File: src/rtl/progdump_if.sv
// Bundle joining progdump to its trigger source, the instruction-memory read port
// and the debug uarttx handshake.
interface progdump_if #(
  parameter int CNTW = 16
);
  logic            trig;
  logic [31:0]     startaddr;
  logic [CNTW-1:0] nwords;
  logic            abort;
  logic            busy;
  logic            mem_r_en;
  logic [31:0]     mem_r_addr;
  logic [31:0]     mem_r_data;
  logic [7:0]      charout;
  logic            uarttxen;
  logic            uartbusy;

  modport slave (
    input  trig, startaddr, nwords, abort, mem_r_data, uartbusy,
    output busy, mem_r_en, mem_r_addr, charout, uarttxen
  );

  modport master (
    output trig, startaddr, nwords, abort, mem_r_data, uartbusy,
    input  busy, mem_r_en, mem_r_addr, charout, uarttxen
  );
endinterface

File: src/rtl/progdump.sv
// Program-memory readback engine: reads a range of instruction words and sends each
// one over uarttx as "AAAAAAAA:DDDDDDDD\r\n" in uppercase hex.
module progdump #(
  parameter int CNTW  = 16,
  parameter int RDLAT = 1
) (
  input logic        clk,
  input logic        n_rst,
  progdump_if.slave  io_bus
);
  localparam logic [2:0] S_IDLE   = 3'd0;
  localparam logic [2:0] S_READ   = 3'd1;
  localparam logic [2:0] S_WAITRD = 3'd2;
  localparam logic [2:0] S_EMIT   = 3'd3;
  localparam logic [2:0] S_HOLD   = 3'd4;
  localparam logic [2:0] S_WAITTX = 3'd5;
  localparam logic [2:0] S_NEXT   = 3'd6;

  localparam logic [4:0]      LAST_IDX = 5'd18;
  localparam logic [1:0]      LAT      = 2'(RDLAT);
  localparam logic [CNTW-1:0] ONE_WORD = CNTW'(1);

  logic [2:0]      r_state;
  logic [31:0]     r_addr;
  logic [31:0]     r_data;
  logic [CNTW-1:0] r_remaining;
  logic [4:0]      r_idx;
  logic [1:0]      r_lat;
  logic            r_abort;
  logic            r_busy;
  logic            r_mem_r_en;
  logic [31:0]     r_mem_r_addr;
  logic [7:0]      r_charout;
  logic            r_uarttxen;

  logic            w_abort_seen;
  logic [7:0]      w_char;

  function automatic logic [7:0] hex_char(input logic [3:0] nib);
    if (nib < 4'd10) begin
      return 8'h30 + {4'h0, nib};
    end else begin
      return 8'h37 + {4'h0, nib};
    end
  endfunction

  // Character idx of a line: 0-7 address nibbles, 8 ':', 9-16 data nibbles, 17 CR, 18 LF.
  function automatic logic [7:0] line_char(input logic [31:0] addr,
                                           input logic [31:0] data,
                                           input logic [4:0]  idx);
    logic [7:0] c;
    c = 8'h00;
    if (idx < 5'd8) begin
      c = hex_char(4'(addr >> (5'd28 - {idx[2:0], 2'b00})));
    end else if (idx == 5'd8) begin
      c = 8'h3A;
    end else if (idx < 5'd17) begin
      c = hex_char(4'(data >> (5'd28 - {idx[2:0] - 3'd1, 2'b00})));
    end else if (idx == 5'd17) begin
      c = 8'h0D;
    end else begin
      c = 8'h0A;
    end
    return c;
  endfunction

  // Abort may arrive in the very cycle WAITTX sees the transmitter go idle.
  always_comb begin
    w_abort_seen = r_abort | io_bus.abort;
    w_char       = line_char(r_addr, r_data, r_idx);
  end

  // Dump sequencer: read word, emit 19 characters with transmitter handshake, advance.
  always_ff @(posedge clk) begin
    if (!n_rst) begin
      r_state      <= S_IDLE;
      r_addr       <= 32'h0000_0000;
      r_data       <= 32'h0000_0000;
      r_remaining  <= '0;
      r_idx        <= 5'd0;
      r_lat        <= 2'd0;
      r_abort      <= 1'b0;
      r_busy       <= 1'b0;
      r_mem_r_en   <= 1'b0;
      r_mem_r_addr <= 32'h0000_0000;
      r_charout    <= 8'h00;
      r_uarttxen   <= 1'b0;
    end else begin
      if ((r_state != S_IDLE) && io_bus.abort) begin
        r_abort <= 1'b1;
      end
      case (r_state)
        S_IDLE: begin
          if (io_bus.trig && (io_bus.nwords != '0)) begin
            r_addr      <= io_bus.startaddr & 32'hFFFF_FFFC;
            r_remaining <= io_bus.nwords;
            r_busy      <= 1'b1;
            r_state     <= S_READ;
          end
        end
        S_READ: begin
          r_mem_r_en   <= 1'b1;
          r_mem_r_addr <= r_addr;
          r_lat        <= 2'd0;
          r_state      <= S_WAITRD;
        end
        S_WAITRD: begin
          r_mem_r_en <= 1'b0;
          if (r_lat == LAT) begin
            r_data  <= io_bus.mem_r_data;
            r_idx   <= 5'd0;
            r_state <= S_EMIT;
          end else begin
            r_lat <= r_lat + 2'd1;
          end
        end
        S_EMIT: begin
          if (!io_bus.uartbusy) begin
            r_charout  <= w_char;
            r_uarttxen <= 1'b1;
            r_state    <= S_HOLD;
          end
        end
        S_HOLD: begin
          // Guard cycle so the transmitter's busy flag is visible before WAITTX.
          r_uarttxen <= 1'b0;
          r_state    <= S_WAITTX;
        end
        S_WAITTX: begin
          if (!io_bus.uartbusy) begin
            if (w_abort_seen) begin
              r_abort <= 1'b0;
              r_busy  <= 1'b0;
              r_state <= S_IDLE;
            end else if (r_idx < LAST_IDX) begin
              r_idx   <= r_idx + 5'd1;
              r_state <= S_EMIT;
            end else begin
              r_state <= S_NEXT;
            end
          end
        end
        S_NEXT: begin
          r_remaining <= r_remaining - ONE_WORD;
          r_addr      <= r_addr + 32'd4;
          if (r_remaining == ONE_WORD) begin
            r_abort <= 1'b0;
            r_busy  <= 1'b0;
            r_state <= S_IDLE;
          end else begin
            r_state <= S_READ;
          end
        end
        default: begin
          r_abort    <= 1'b0;
          r_busy     <= 1'b0;
          r_mem_r_en <= 1'b0;
          r_uarttxen <= 1'b0;
          r_state    <= S_IDLE;
        end
      endcase
    end
  end

  assign io_bus.busy       = r_busy;
  assign io_bus.mem_r_en   = r_mem_r_en;
  assign io_bus.mem_r_addr = r_mem_r_addr;
  assign io_bus.charout    = r_charout;
  assign io_bus.uarttxen   = r_uarttxen;
endmodule

File: src/flat_wrapper.sv
// flat-port wrapper written by rule: the top's interface ports become plain ports
module progdump_flat 
#(
  parameter int CNTW  = 16,
  parameter int RDLAT = 1
)
  (clk, n_rst, io_bus_trig, io_bus_startaddr, io_bus_nwords, io_bus_abort, io_bus_mem_r_data, io_bus_uartbusy, io_bus_busy, io_bus_mem_r_en, io_bus_mem_r_addr, io_bus_charout, io_bus_uarttxen);
  progdump_if #(.CNTW(CNTW)) io_bus_i ();
  input logic clk;
  input logic n_rst;
  input wire logic [$bits(io_bus_i.trig)-1:0] io_bus_trig;
  input wire logic [$bits(io_bus_i.startaddr)-1:0] io_bus_startaddr;
  input wire logic [$bits(io_bus_i.nwords)-1:0] io_bus_nwords;
  input wire logic [$bits(io_bus_i.abort)-1:0] io_bus_abort;
  input wire logic [$bits(io_bus_i.mem_r_data)-1:0] io_bus_mem_r_data;
  input wire logic [$bits(io_bus_i.uartbusy)-1:0] io_bus_uartbusy;
  output wire logic [$bits(io_bus_i.busy)-1:0] io_bus_busy;
  output wire logic [$bits(io_bus_i.mem_r_en)-1:0] io_bus_mem_r_en;
  output wire logic [$bits(io_bus_i.mem_r_addr)-1:0] io_bus_mem_r_addr;
  output wire logic [$bits(io_bus_i.charout)-1:0] io_bus_charout;
  output wire logic [$bits(io_bus_i.uarttxen)-1:0] io_bus_uarttxen;
  assign io_bus_i.trig = io_bus_trig;
  assign io_bus_i.startaddr = io_bus_startaddr;
  assign io_bus_i.nwords = io_bus_nwords;
  assign io_bus_i.abort = io_bus_abort;
  assign io_bus_i.mem_r_data = io_bus_mem_r_data;
  assign io_bus_i.uartbusy = io_bus_uartbusy;
  assign io_bus_busy = io_bus_i.busy;
  assign io_bus_mem_r_en = io_bus_i.mem_r_en;
  assign io_bus_mem_r_addr = io_bus_i.mem_r_addr;
  assign io_bus_charout = io_bus_i.charout;
  assign io_bus_uarttxen = io_bus_i.uarttxen;
  progdump #(.CNTW(CNTW), .RDLAT(RDLAT)) u_core (.clk(clk), .n_rst(n_rst), .io_bus(io_bus_i));
endmodule
File: config.mk
export PLATFORM = asap7
export DESIGN_NAME = progdump_flat
export DESIGN_NICKNAME = d
export VERILOG_FILES = /design/src/rtl/progdump_if.sv /design/src/rtl/progdump.sv /design/src/flat_wrapper.sv
export SDC_FILE = /design/constraint.sdc
export NUM_CORES = 1
export LEC_CHECK = 0
export BUFFER_PORTS_ARGS = -buffer_cell BUFx2_ASAP7_75t_R
export CAP_MARGIN = 20
export CORE_MARGIN = 3
export CORE_UTILIZATION = 30
export CORNER = BC
export CTS_CLUSTER_DIAMETER = 40
export DETAILED_ROUTE_END_ITERATION = 7
export PLACE_DENSITY_LB_ADDON = 0.15
export SETUP_SLACK_MARGIN = 10.0
export SLEW_MARGIN = 20
export SYNTH_ARGS = -nofsm -noshare
export SYNTH_HDL_FRONTEND = slang
export SYNTH_SLANG_ARGS = --single-unit
File: constraint.sdc
# times in ps, capacitances in fF
create_clock -name clk -period 910 [get_ports clk]
set_clock_uncertainty 20 [all_clocks]
set_input_delay 91 -clock clk [delete_from_list [all_inputs] [get_ports clk]]
set_output_delay 91 -clock clk [all_outputs]
set_load 2 [all_outputs]
==> results.txt, run 1 <==
Status: finished, final reports clean
Avg Inst Size Synth: 0.121 um2
Commonest cells after routing, fill and taps aside: DFFHQNx1 (128), BUFx2 (122), INVx1 (101)
WS Path Type: reg2reg
GRT Util Overall: 5.74%
Global-route wire length before repair: 4410 um
Dpl cells: 1082
Setup tns final: 0 ps
Post-cts sizing count: 0
Startpoint types: flop
Yosys warns: 1
Post-route DRC: 0
Sequential area share after synthesis: 34.8%
Share of layout cells above drive strength 1: 38.3%
IO Port Bufs: 122
Final Max Tran Viols: 0
Worst path cell trace: INVx1 -> AND2x2 -> AO222x2 -> OAI21x1 -> OA211x2 -> XOR2x2 -> OR4x1 -> AND5x1
Buffers and inverters on the worst path: 1
Clock transition at path regs: 12 ps
Die H: 24.9 um
R2R depth: 8
Fmax: 2450 MHz
Mapped Area: 107 um2
Antenna Cells: 0
Clk buf depth: 2
Commonest non-fill, non-tap cell in the layout: DFFHQNx1
Initial DRT Pass Iterations: 4
FF-to-FF setup slack: 502 ps
Critical path endpoint category: flop
Setup violations, final: 0
Worst hold stages: 2
Post-synth ARST share: 0%
Routed WL: 3010 um
Gr ovfl total: 0
Place WS: 500 ps
Crit path depth: 8
Worst Max-Slew Pin Slew: 240 ps
Min cycle time layout: 408 ps
Tcrit/Tclk final: 44.8%
Die area: 621 um2
Worst path slowest cell: DFFHQNx1
Core area: 351 um2
Worst Path Max Fanout: 38
CTS Buf Count: 17
Non-Filler Instances: 1114
Clock Latency Late Sink: 64 ps
Largest net degree at the start of global routing: 76
Max cap viols: 0
DR vias: 8232
Routing usage on M4: 2.34%
CTS Root Cell: BUFx4
Initial core utilization: 30.6%
M2 usage: 13.1%
Clock sinks: 128
Synth Flop Type: DFFHQNx1
Cts hold-fix bufs: 0
M3 GRT Util: 9.75%
Seq cells post-synth: 128
CTS tree: built
DR WL/cell: 2.70 um
Data arrival, critical path: 440 ps
Final hold vios: 0
Die width: 24.9 um
Row count: 69
Final core occ: 34.7%
Pleak: 77.9 nW
Hold_ws: 25.2 ps
Number of I/O pins: 128
CP required: 942 ps
Post-DP HPWL: 2190 um
Worst setup margin: 502 ps
Syn Inst Count: 890
Final net count: 1048
Post-synth cell types: 39
Worst Hold Class: reg2reg
Worst path top cell family by delay: flip-flops
Pwr/cell area: 8370 mW/mm2
Area growth syn-to-layout: 13.4%
CTS H-tree lvls: 4
RSZ-0062 raised after global routing: no
Via density: 7.39
GR peak layer: M2
Post-CTS Setup Inserts: 0
Vias in the first global route: 7484
Worst path max stage delay: 125 ps
Worst vdd ir: 1940 uV
Iteration-0 DRC Markers: 257
Slew HR: 24.9%
GP Congestion: 0.544
DRT antenna net count: 0
[flip-flops by register name (all words and copies together) (netlist names), 2 cells and up]
| signal | count |
|---|---|
| u_core.r_data | 32 |
| u_core.io_bus.mem_r_addr | 30 |
| u_core.r_addr | 30 |
| u_core.r_remaining | 16 |
| u_core.io_bus.charout | 6 |
| u_core.r_idx | 5 |
| u_core.r_state | 3 |
| u_core.r_lat | 2 |
[per-layer routing]
metal  wire length, um  up-vias
M7                   0        -
M6                   0        0
M5                 244        0
M4                 231      113
M3                1250      349
M2                1280     4497
M1                   -     3273
[worst min-delay path, delay by kind of cell, from the launching register on]
kind | cells | cell delay, ps
flops | 1 | 38
compound gates | 1 | 6
simple gates | 1 | 12
[layout make-up]
cell class,instances,area (um2)
Inverter,101,4.42
Tap cell,138,4.02
Multi-Input combinational cell,586,60.1
Fill cell,1748,229
Sequential cell,128,37.3
Clock buffer,26,5.93
Tie cell,3,0.131
Timing Repair Buffer,126,9.24
Clock inverter,6,0.554
[worst paths after layout]
| kind | startpoint | to |
|---|---|---|
| hold / removal | u_core.r_abort | u_core.r_abort |
| setup reg to reg | u_core.r_idx[1] | u_core.io_bus.charout[0] |
| setup / recovery | u_core.r_idx[1] | u_core.io_bus.charout[0] |
| hold reg to reg | u_core.r_abort | u_core.r_abort |
[report_power, final]
| part | internal [mW] | switching, mW |
|---|---|---|
| clock | 0.189 | 0.0989 |
| combinational | 0.187 | 0.185 |
| sequential | 0.303 | 0.0561 |
[per-stage QoR]
stage          total power [mW]  cell area (um2)
2_1_floorplan             0.668              107
3_3_place_gp              0.739              115
3_5_place_dp              0.739              115
4_1_cts                    1.03              122
5_1_grt                    1.06              122
6_report                   1.02              122
[synth_stat cells (19+ instances only)]
master    number  area share, %
AO21x1        83            6.8
BUFx2         73            5.0
NOR2x1        19            1.5
AND2x2        58            4.7
NAND2x1       87            7.1
OA211x2       86            9.3
OA21x2        42            4.0
OR3x1         21            1.7
AOI21x1       20            2.2
DFFHQNx1     128             35
INVx1        101            4.1
OAI21x1       19            2.1
AND3x1        38            3.1
[kinds of logic (layout without fill, tap and decap cells)]
group | Yosys count | after routing | share of synthesized area [%]
other | 1 | 3 | 0.0408
AO/OA/AOI/OAI | 311 | 311 | 32.4
buffers and inverters | 175 | 259 | 9.21
XOR/XNOR | 5 | 5 | 0.761
flip-flops | 128 | 128 | 34.8
AND/OR/NAND/NOR | 270 | 270 | 22.8
Power figures use the tool's default switching activity.
==> inputs of run 2 (changes only) <==
==> constraint.sdc (replaced) <==
# times in ps, capacitances in fF
create_clock -name clk -period 380 [get_ports clk]
set_clock_uncertainty 20 [all_clocks]
set_input_delay 38 -clock clk [delete_from_list [all_inputs] [get_ports clk]]
set_output_delay 38 -clock clk [all_outputs]
set_load 2 [all_outputs]
==> results.txt, run 2 (synthesis results as in run 1) <==
Status: finished, final reports clean (unchanged)
Tcrit/Tclk final: 89.1% (was 44.8%)
Buffers and inverters on the worst path: 0 (was 1)
Row count: 69 (unchanged)
Share of layout cells above drive strength 1: 48.4% (was 38.3%)
Worst path cell trace: OR5x1 -> OR4x2 -> OR5x2 -> OR4x2 -> NOR2x1 -> AND4x1 -> OA21x2 -> OA21x2 (was INVx1 -> AND2x2 -> AO222x2 -> OAI21x1 -> OA211x2 -> XOR2x2 -> OR4x1 -> AND5x1)
Worst Path Max Fanout: 7 (was 38)
Worst path slowest cell: OR5x2 (was DFFHQNx1)
Place WS: 43.2 ps (was 500 ps)
R2r startpoint: u_core.r_addr[6] (was u_core.r_idx[1])
DR vias: 9169 (was 8232)
Worst setup path endpoint: u_core.r_addr[28] (was u_core.io_bus.charout[0])
Min cycle time layout: 339 ps (was 408 ps)
IO Port Bufs: 122 (unchanged)
Sw Ratio: 35.0% (was 33.3%)
Post-route DRC: 0 (unchanged)
Core area: 351 um2 (unchanged)
Gate power share: 39.7% (was 36.5%)
Setup violations, final: 0 (unchanged)
WL M2: 1320 um (was 1280 um)
Fmax: 2950 MHz (was 2450 MHz)
CTS tree: built (unchanged)
Largest net degree at the start of global routing: 121 (was 76)
Gr ovfl total: 0 (unchanged)
Via density: 7.03 (was 7.39)
Global-route wire length before repair: 4650 um (was 4410 um)
CTS H-tree lvls: 4 (unchanged)
Clock sinks: 128 (unchanged)
CP required: 415 ps (was 942 ps)
Pleak: 86.9 nW (was 77.9 nW)
DRT antenna net count: 0 (unchanged)
Largest register FFs: 32 (unchanged)
Die H: 24.9 um (unchanged)
Worst vdd ir: 4230 uV (was 1940 uV)
FF-to-FF setup slack: 41 ps (was 502 ps)
Die width: 24.9 um (unchanged)
Slew HR: 35.0% (was 24.9%)
Worst reg2reg endpoint: u_core.r_addr[28] (was u_core.io_bus.charout[0])
Worst path top cell family by delay: simple AND/OR/NAND/NOR gates (was flip-flops)
Sequential share of power: 36.0% (was 35.3%)
Dpl cells: 1095 (was 1082)
M4 wire len: 213 um (was 231 um)
DR WL/cell: 2.39 um (was 2.70 um)
Pwr/cell area: 17500 mW/mm2 (was 8370 mW/mm2)
Number of I/O pins: 128 (unchanged)
Area growth syn-to-layout: 25.7% (was 13.4%)
Worst path max stage delay: 49 ps (was 125 ps)
WS Path Type: reg2reg (unchanged)
Commonest non-fill, non-tap cell in the layout: BUFx2 (was DFFHQNx1)
Final net count: 1238 (was 1048)
Post-CTS Setup Inserts: 0 (unchanged)
Design Power: 2.36 mW (was 1.02 mW)
Critical path endpoint category: flop (unchanged)
Clk buf depth: 2 (unchanged)
Startpoint types: flop (unchanged)
Crit path depth: 8 (unchanged)
Routed WL: 3110 um (was 3010 um)
Final Max Tran Viols: 0 (unchanged)
Vias in the first global route: 8495 (was 7484)
Initial DRT Pass Iterations: 4 (unchanged)
Final core occ: 38.4% (was 34.7%)
Iteration-0 DRC Markers: 184 (was 257)
P_int: 1.54 mW (was 0.679 mW)
Setup tns final: 0 ps (unchanged)
Initial core utilization: 30.6% (unchanged)
CTS Buf Count: 17 (unchanged)
Die area: 621 um2 (unchanged)
Largest Register: u_core.r_data (unchanged)
Final hold vios: 0 (unchanged)
Worst setup margin: 41.4 ps (was 502 ps)
R2R depth: 8 (unchanged)
Clock power share: 24.3% (was 28.3%)
Worst Hold Class: in2reg (was reg2reg)
GRT Util Overall: 5.93% (was 5.74%)
CTS Root Cell: BUFx4 (unchanged)
Commonest cells after routing, fill and taps aside: BUFx2 (299), DFFHQNx1 (128), INVx1 (101) (was DFFHQNx1 (128), BUFx2 (122), INVx1 (101))
Cts hold-fix bufs: 174 (was 0)
Non-Filler Instances: 1304 (was 1114)
RSZ-0062 raised after global routing: no (unchanged)
Max cap viols: 0 (unchanged)
Data arrival, critical path: 373 ps (was 440 ps)
Clock Latency Late Sink: 66 ps (was 64 ps)
Worst Max-Slew Pin Slew: 208 ps (was 240 ps)
Post-DP HPWL: 2230 um (was 2190 um)
Sw power: 0.828 mW (was 0.340 mW)
Worst setup startpoint: u_core.r_addr[6] (was u_core.r_idx[1])
Post-cts sizing count: 0 (unchanged)
GP Congestion: 0.544 (about the same)
Antenna Cells: 0 (unchanged)
M3 wire len: 1410 um (was 1250 um)
Clock transition at path regs: 14 ps (was 12 ps)
## run 2: changes by cell type in the layout (fill, tap and decap cells not counted), moves of 2 or more
cell	before	now
BUFx24	4	0
BUFx6f	0	3
BUFx3	4	14
INVx5	1	3
BUFx2	122	299
## run 2: worst min-delay path by stage
stage	from	endpoint	slack [ps]	cells past startpoint
2_1_floorplan	u_core.r_addr[11]	u_core.r_addr[11]	21	1
6_report	io_bus_startaddr[14]	u_core.r_addr[14]	3	6
3_3_place_gp	u_core.r_abort	u_core.r_abort	24	2
4_1_cts	io_bus_startaddr[10]	u_core.r_addr[10]	0.9	5
3_5_place_dp	u_core.r_abort	u_core.r_abort	25	2
5_1_grt	io_bus_nwords[0]	u_core.r_remaining[0]	0.4	5
## run 2: power by group through the flow
stage / clock network, mW / registers [mW] / logic (mW)
finish: 0.574 / 0.851 / 0.938
detailed placement: 0 / 0.869 / 0.904
global route: 0.599 / 0.860 / 0.989
global placement: 0 / 0.869 / 0.901
floorplan: 0 / 0.828 / 0.771
CTS: 0.581 / 0.852 / 0.944
## run 2: layout make-up
type                       instances  area, um2
clock inverter                     9       1.04
inverter                         101       4.42
tap                              138       4.02
timing repair buffer             316       23.5
clock buffer                      23       4.42
sequential                       128       37.3
tie                                3      0.131
multi-input combinational        586       60.1
fill                            1863        216
## run 2: worst reg2reg max path: cells and delay by family (launching register included)
| kind | cells | stage delay (ps) |
|---|---|---|
| flip-flops | 1 | 48 |
| AO/OA/AOI/OAI | 2 | 31 |
| AND/OR/NAND/NOR | 6 | 229 |
## run 2: routing by layer
| layer | global-route usage (%) | vias up |
|---|---|---|
| M1 | - | 3653 |
| M2 | 13.4 | 5024 |
| M3 | 11.0 | 371 |
| M4 | 2.20 | 119 |
| M5 | 2.36 | 2 |
| M6 | 0 | 0 |
| M7 | 0 | - |
## run 2: per-stage QoR
| step | instance area [um2] | hold slack [ps] |
|---|---|---|
| floorplan | 107 | 21.4 |
| global placement | 117 | 24.2 |
| detailed placement | 117 | 24.9 |
| CTS | 135 | 0.882 |
| global route | 135 | 0.363 |
| finish | 135 | 2.74 |
==> inputs of run 3 (changes only) <==
--- a/config.mk
+++ b/config.mk
@@ -7,6 +7,8 @@
 export LEC_CHECK = 0
 export BUFFER_PORTS_ARGS = -buffer_cell BUFx2_ASAP7_75t_R
 export CAP_MARGIN = 20
+export CELL_PAD_IN_SITES_DETAIL_PLACEMENT = 0
+export CELL_PAD_IN_SITES_GLOBAL_PLACEMENT = 2
 export CORE_MARGIN = 3
 export CORE_UTILIZATION = 30
 export CORNER = BC
==> results.txt, run 3 (synthesis results as in run 1) <==
Area growth syn-to-layout: 26.5% (was 25.7%)
Post-CTS Setup Inserts: 0 (unchanged)
Data arrival, critical path: 376 ps (was 373 ps)
Clock sinks: 128 (unchanged)
Post-route DRC: 0 (unchanged)
Worst Max-Slew Pin Slew: 131 ps (was 208 ps)
Clock transition at path regs: 13 ps (was 14 ps)
Row count: 69 (unchanged)
Setup tns final: 0 ps (unchanged)
DR vias: 9071 (was 9169)
Final Max Tran Viols: 0 (unchanged)
Worst vdd ir: 4880 uV (was 4230 uV)
Min cycle time layout: 342 ps (was 339 ps)
Footprint of the multi-input gates: 60.1 um2 (unchanged)
Number of I/O pins: 128 (unchanged)
CP required: 414 ps (was 415 ps)
Max cap viols: 0 (unchanged)
Final instance area: 136 um2 (was 135 um2)
Post-DP HPWL: 2340 um (was 2230 um)
Via density: 6.97 (was 7.03)
Setup violations, final: 0 (unchanged)
Clock Latency Late Sink: 64 ps (was 66 ps)
Final hold vios: 0 (unchanged)
Global-route wire length before repair: 4770 um (was 4650 um)
GRT Util Overall: 6.18% (was 5.93%)
Initial DRT Pass Iterations: 4 (unchanged)
Worst path max stage delay: 52 ps (was 49 ps)
Worst path cell trace: OR5x1 -> OR4x2 -> OR5x2 -> OR4x2 -> NOR2x1 -> AND4x1 -> OA21x2 -> OA21x2 (unchanged)
Pwr/cell area: 18300 mW/mm2 (was 17500 mW/mm2)
M3 wire len: 1360 um (was 1410 um)
Pleak: 88.2 nW (was 86.9 nW)
Hold_ws: 3.57 ps (was 2.74 ps)
R2R depth: 8 (unchanged)
Slew HR: 59.2% (was 35.0%)
IO Port Bufs: 122 (unchanged)
Fmax: 2920 MHz (was 2950 MHz)
Startpoint types: flop (unchanged)
Cts hold-fix bufs: 174 (unchanged)
DRT antenna net count: 0 (unchanged)
Register area: 37.3 um2 (unchanged)
Crit path depth: 8 (unchanged)
Design Power: 2.48 mW (was 2.36 mW)
M4 wire len: 225 um (was 213 um)
Worst Path Max Fanout: 7 (unchanged)
Worst Hold Class: in2reg (unchanged)
Initial core utilization: 30.6% (unchanged)
Commonest non-fill, non-tap cell in the layout: BUFx2 (unchanged)
Commonest cells after routing, fill and taps aside: BUFx2 (299), DFFHQNx1 (128), INVx1 (101) (unchanged)
CTS Root Cell: BUFx4 (unchanged)
DR WL/cell: 2.48 um (was 2.39 um)
CTS Buf Count: 17 (unchanged)
Worst path top cell family by delay: simple AND/OR/NAND/NOR gates (unchanged)
Share of layout cells above drive strength 1: 48.2% (was 48.4%)
CTS H-tree lvls: 4 (unchanged)
Antenna Cells: 0 (unchanged)
Status: finished, final reports clean (unchanged)
Routed WL: 3230 um (was 3110 um)
CTS tree: built (unchanged)
Vias in the first global route: 8389 (was 8495)
Buffers and inverters on the worst path: 0 (unchanged)
Die area: 621 um2 (unchanged)
Largest register FFs: 32 (unchanged)
Area after DPL: 117 um2 (about the same)
Largest net degree at the start of global routing: 58 (was 121)
Tcrit/Tclk final: 90.0% (was 89.1%)
Clk buf depth: 2 (unchanged)
Largest Register: u_core.r_data (unchanged)
Die H: 24.9 um (unchanged)
Gr ovfl total: 0 (unchanged)
Iteration-0 DRC Markers: 206 (was 184)
WL M2: 1440 um (was 1320 um)
WS Path Type: reg2reg (unchanged)
Die width: 24.9 um (unchanged)
Final net count: 1236 (was 1238)
Worst hold stages: 6 (unchanged)
GP Congestion: 0.560 (was 0.544)
Critical path endpoint category: flop (unchanged)
Worst path slowest cell: DFFHQNx1 (was OR5x2)
RSZ-0062 raised after global routing: no (unchanged)
Core area: 351 um2 (unchanged)
Post-cts sizing count: 0 (unchanged)
Fillers: 1893 (was 1863)
run 3: cell types whose count changed in the layout (fill, tap and decap cells not counted):
cell,before,now
BUFx24,0,4
BUFx4f,3,1
INVx3,4,2
INVx5,3,1
BUFx6f,3,4
CKINVDCx5p33,1,0
INVx6,1,0
run 3: final timing paths:
check / endpoint / start / slack (ps)
worst max-delay path: u_core.r_addr[28] / u_core.r_addr[3] / 38
worst min-delay path: u_core.r_addr[14] / io_bus_startaddr[14] / 4
worst max register to register: u_core.r_addr[28] / u_core.r_addr[3] / 38
worst min register to register: u_core.r_abort / u_core.r_abort / 25
run 3: worst min-delay path, cell delays in order:
cell and delay [ps]:
BUFx2 10, BUFx2 12, NAND2x1 8, AO21x1 13, OA21x2 12, NOR2x1 6
run 3: where the power goes:
| part | leakage (nW) | internal [mW] | switching (mW) |
|---|---|---|---|
| registers | 20.9 | 0.727 | 0.128 |
| logic | 61.2 | 0.472 | 0.465 |
| clock network | 6.12 | 0.462 | 0.226 |
| total | 88.2 | 1.66 | 0.819 |
run 3: area by class of cell:
type / instances / share of cell area, %
Tie cell: 3 / 0.0966
Inverter: 101 / 3.25
Clock buffer: 28 / 4.53
Tap cell: 138 / 2.96
Sequential cell: 128 / 27.5
Multi-Input combinational cell: 586 / 44.3
Clock inverter: 3 / 0.183
Timing Repair Buffer: 314 / 17.2
run 3: through the flow:
| stage | util, % | std cells | setup slack, ps |
|---|---|---|---|
| after floorplan | - | 892 | 59.7 |
| after global placement | 33.2 | 1096 | 40.4 |
| after detailed placement | 33.2 | 1096 | 39.0 |
| after CTS | 38.7 | 1301 | 39.7 |
| after global routing | 38.7 | 1301 | 33.8 |
| final | 38.7 | 1301 | 37.9 |
run 3: metal layers:
layer,share of wire [%],track usage (%)
M7,0,0
M6,0,0
M3,42,10.7
M4,7.0,2.28
M2,44,14.8
M5,6.2,2.62
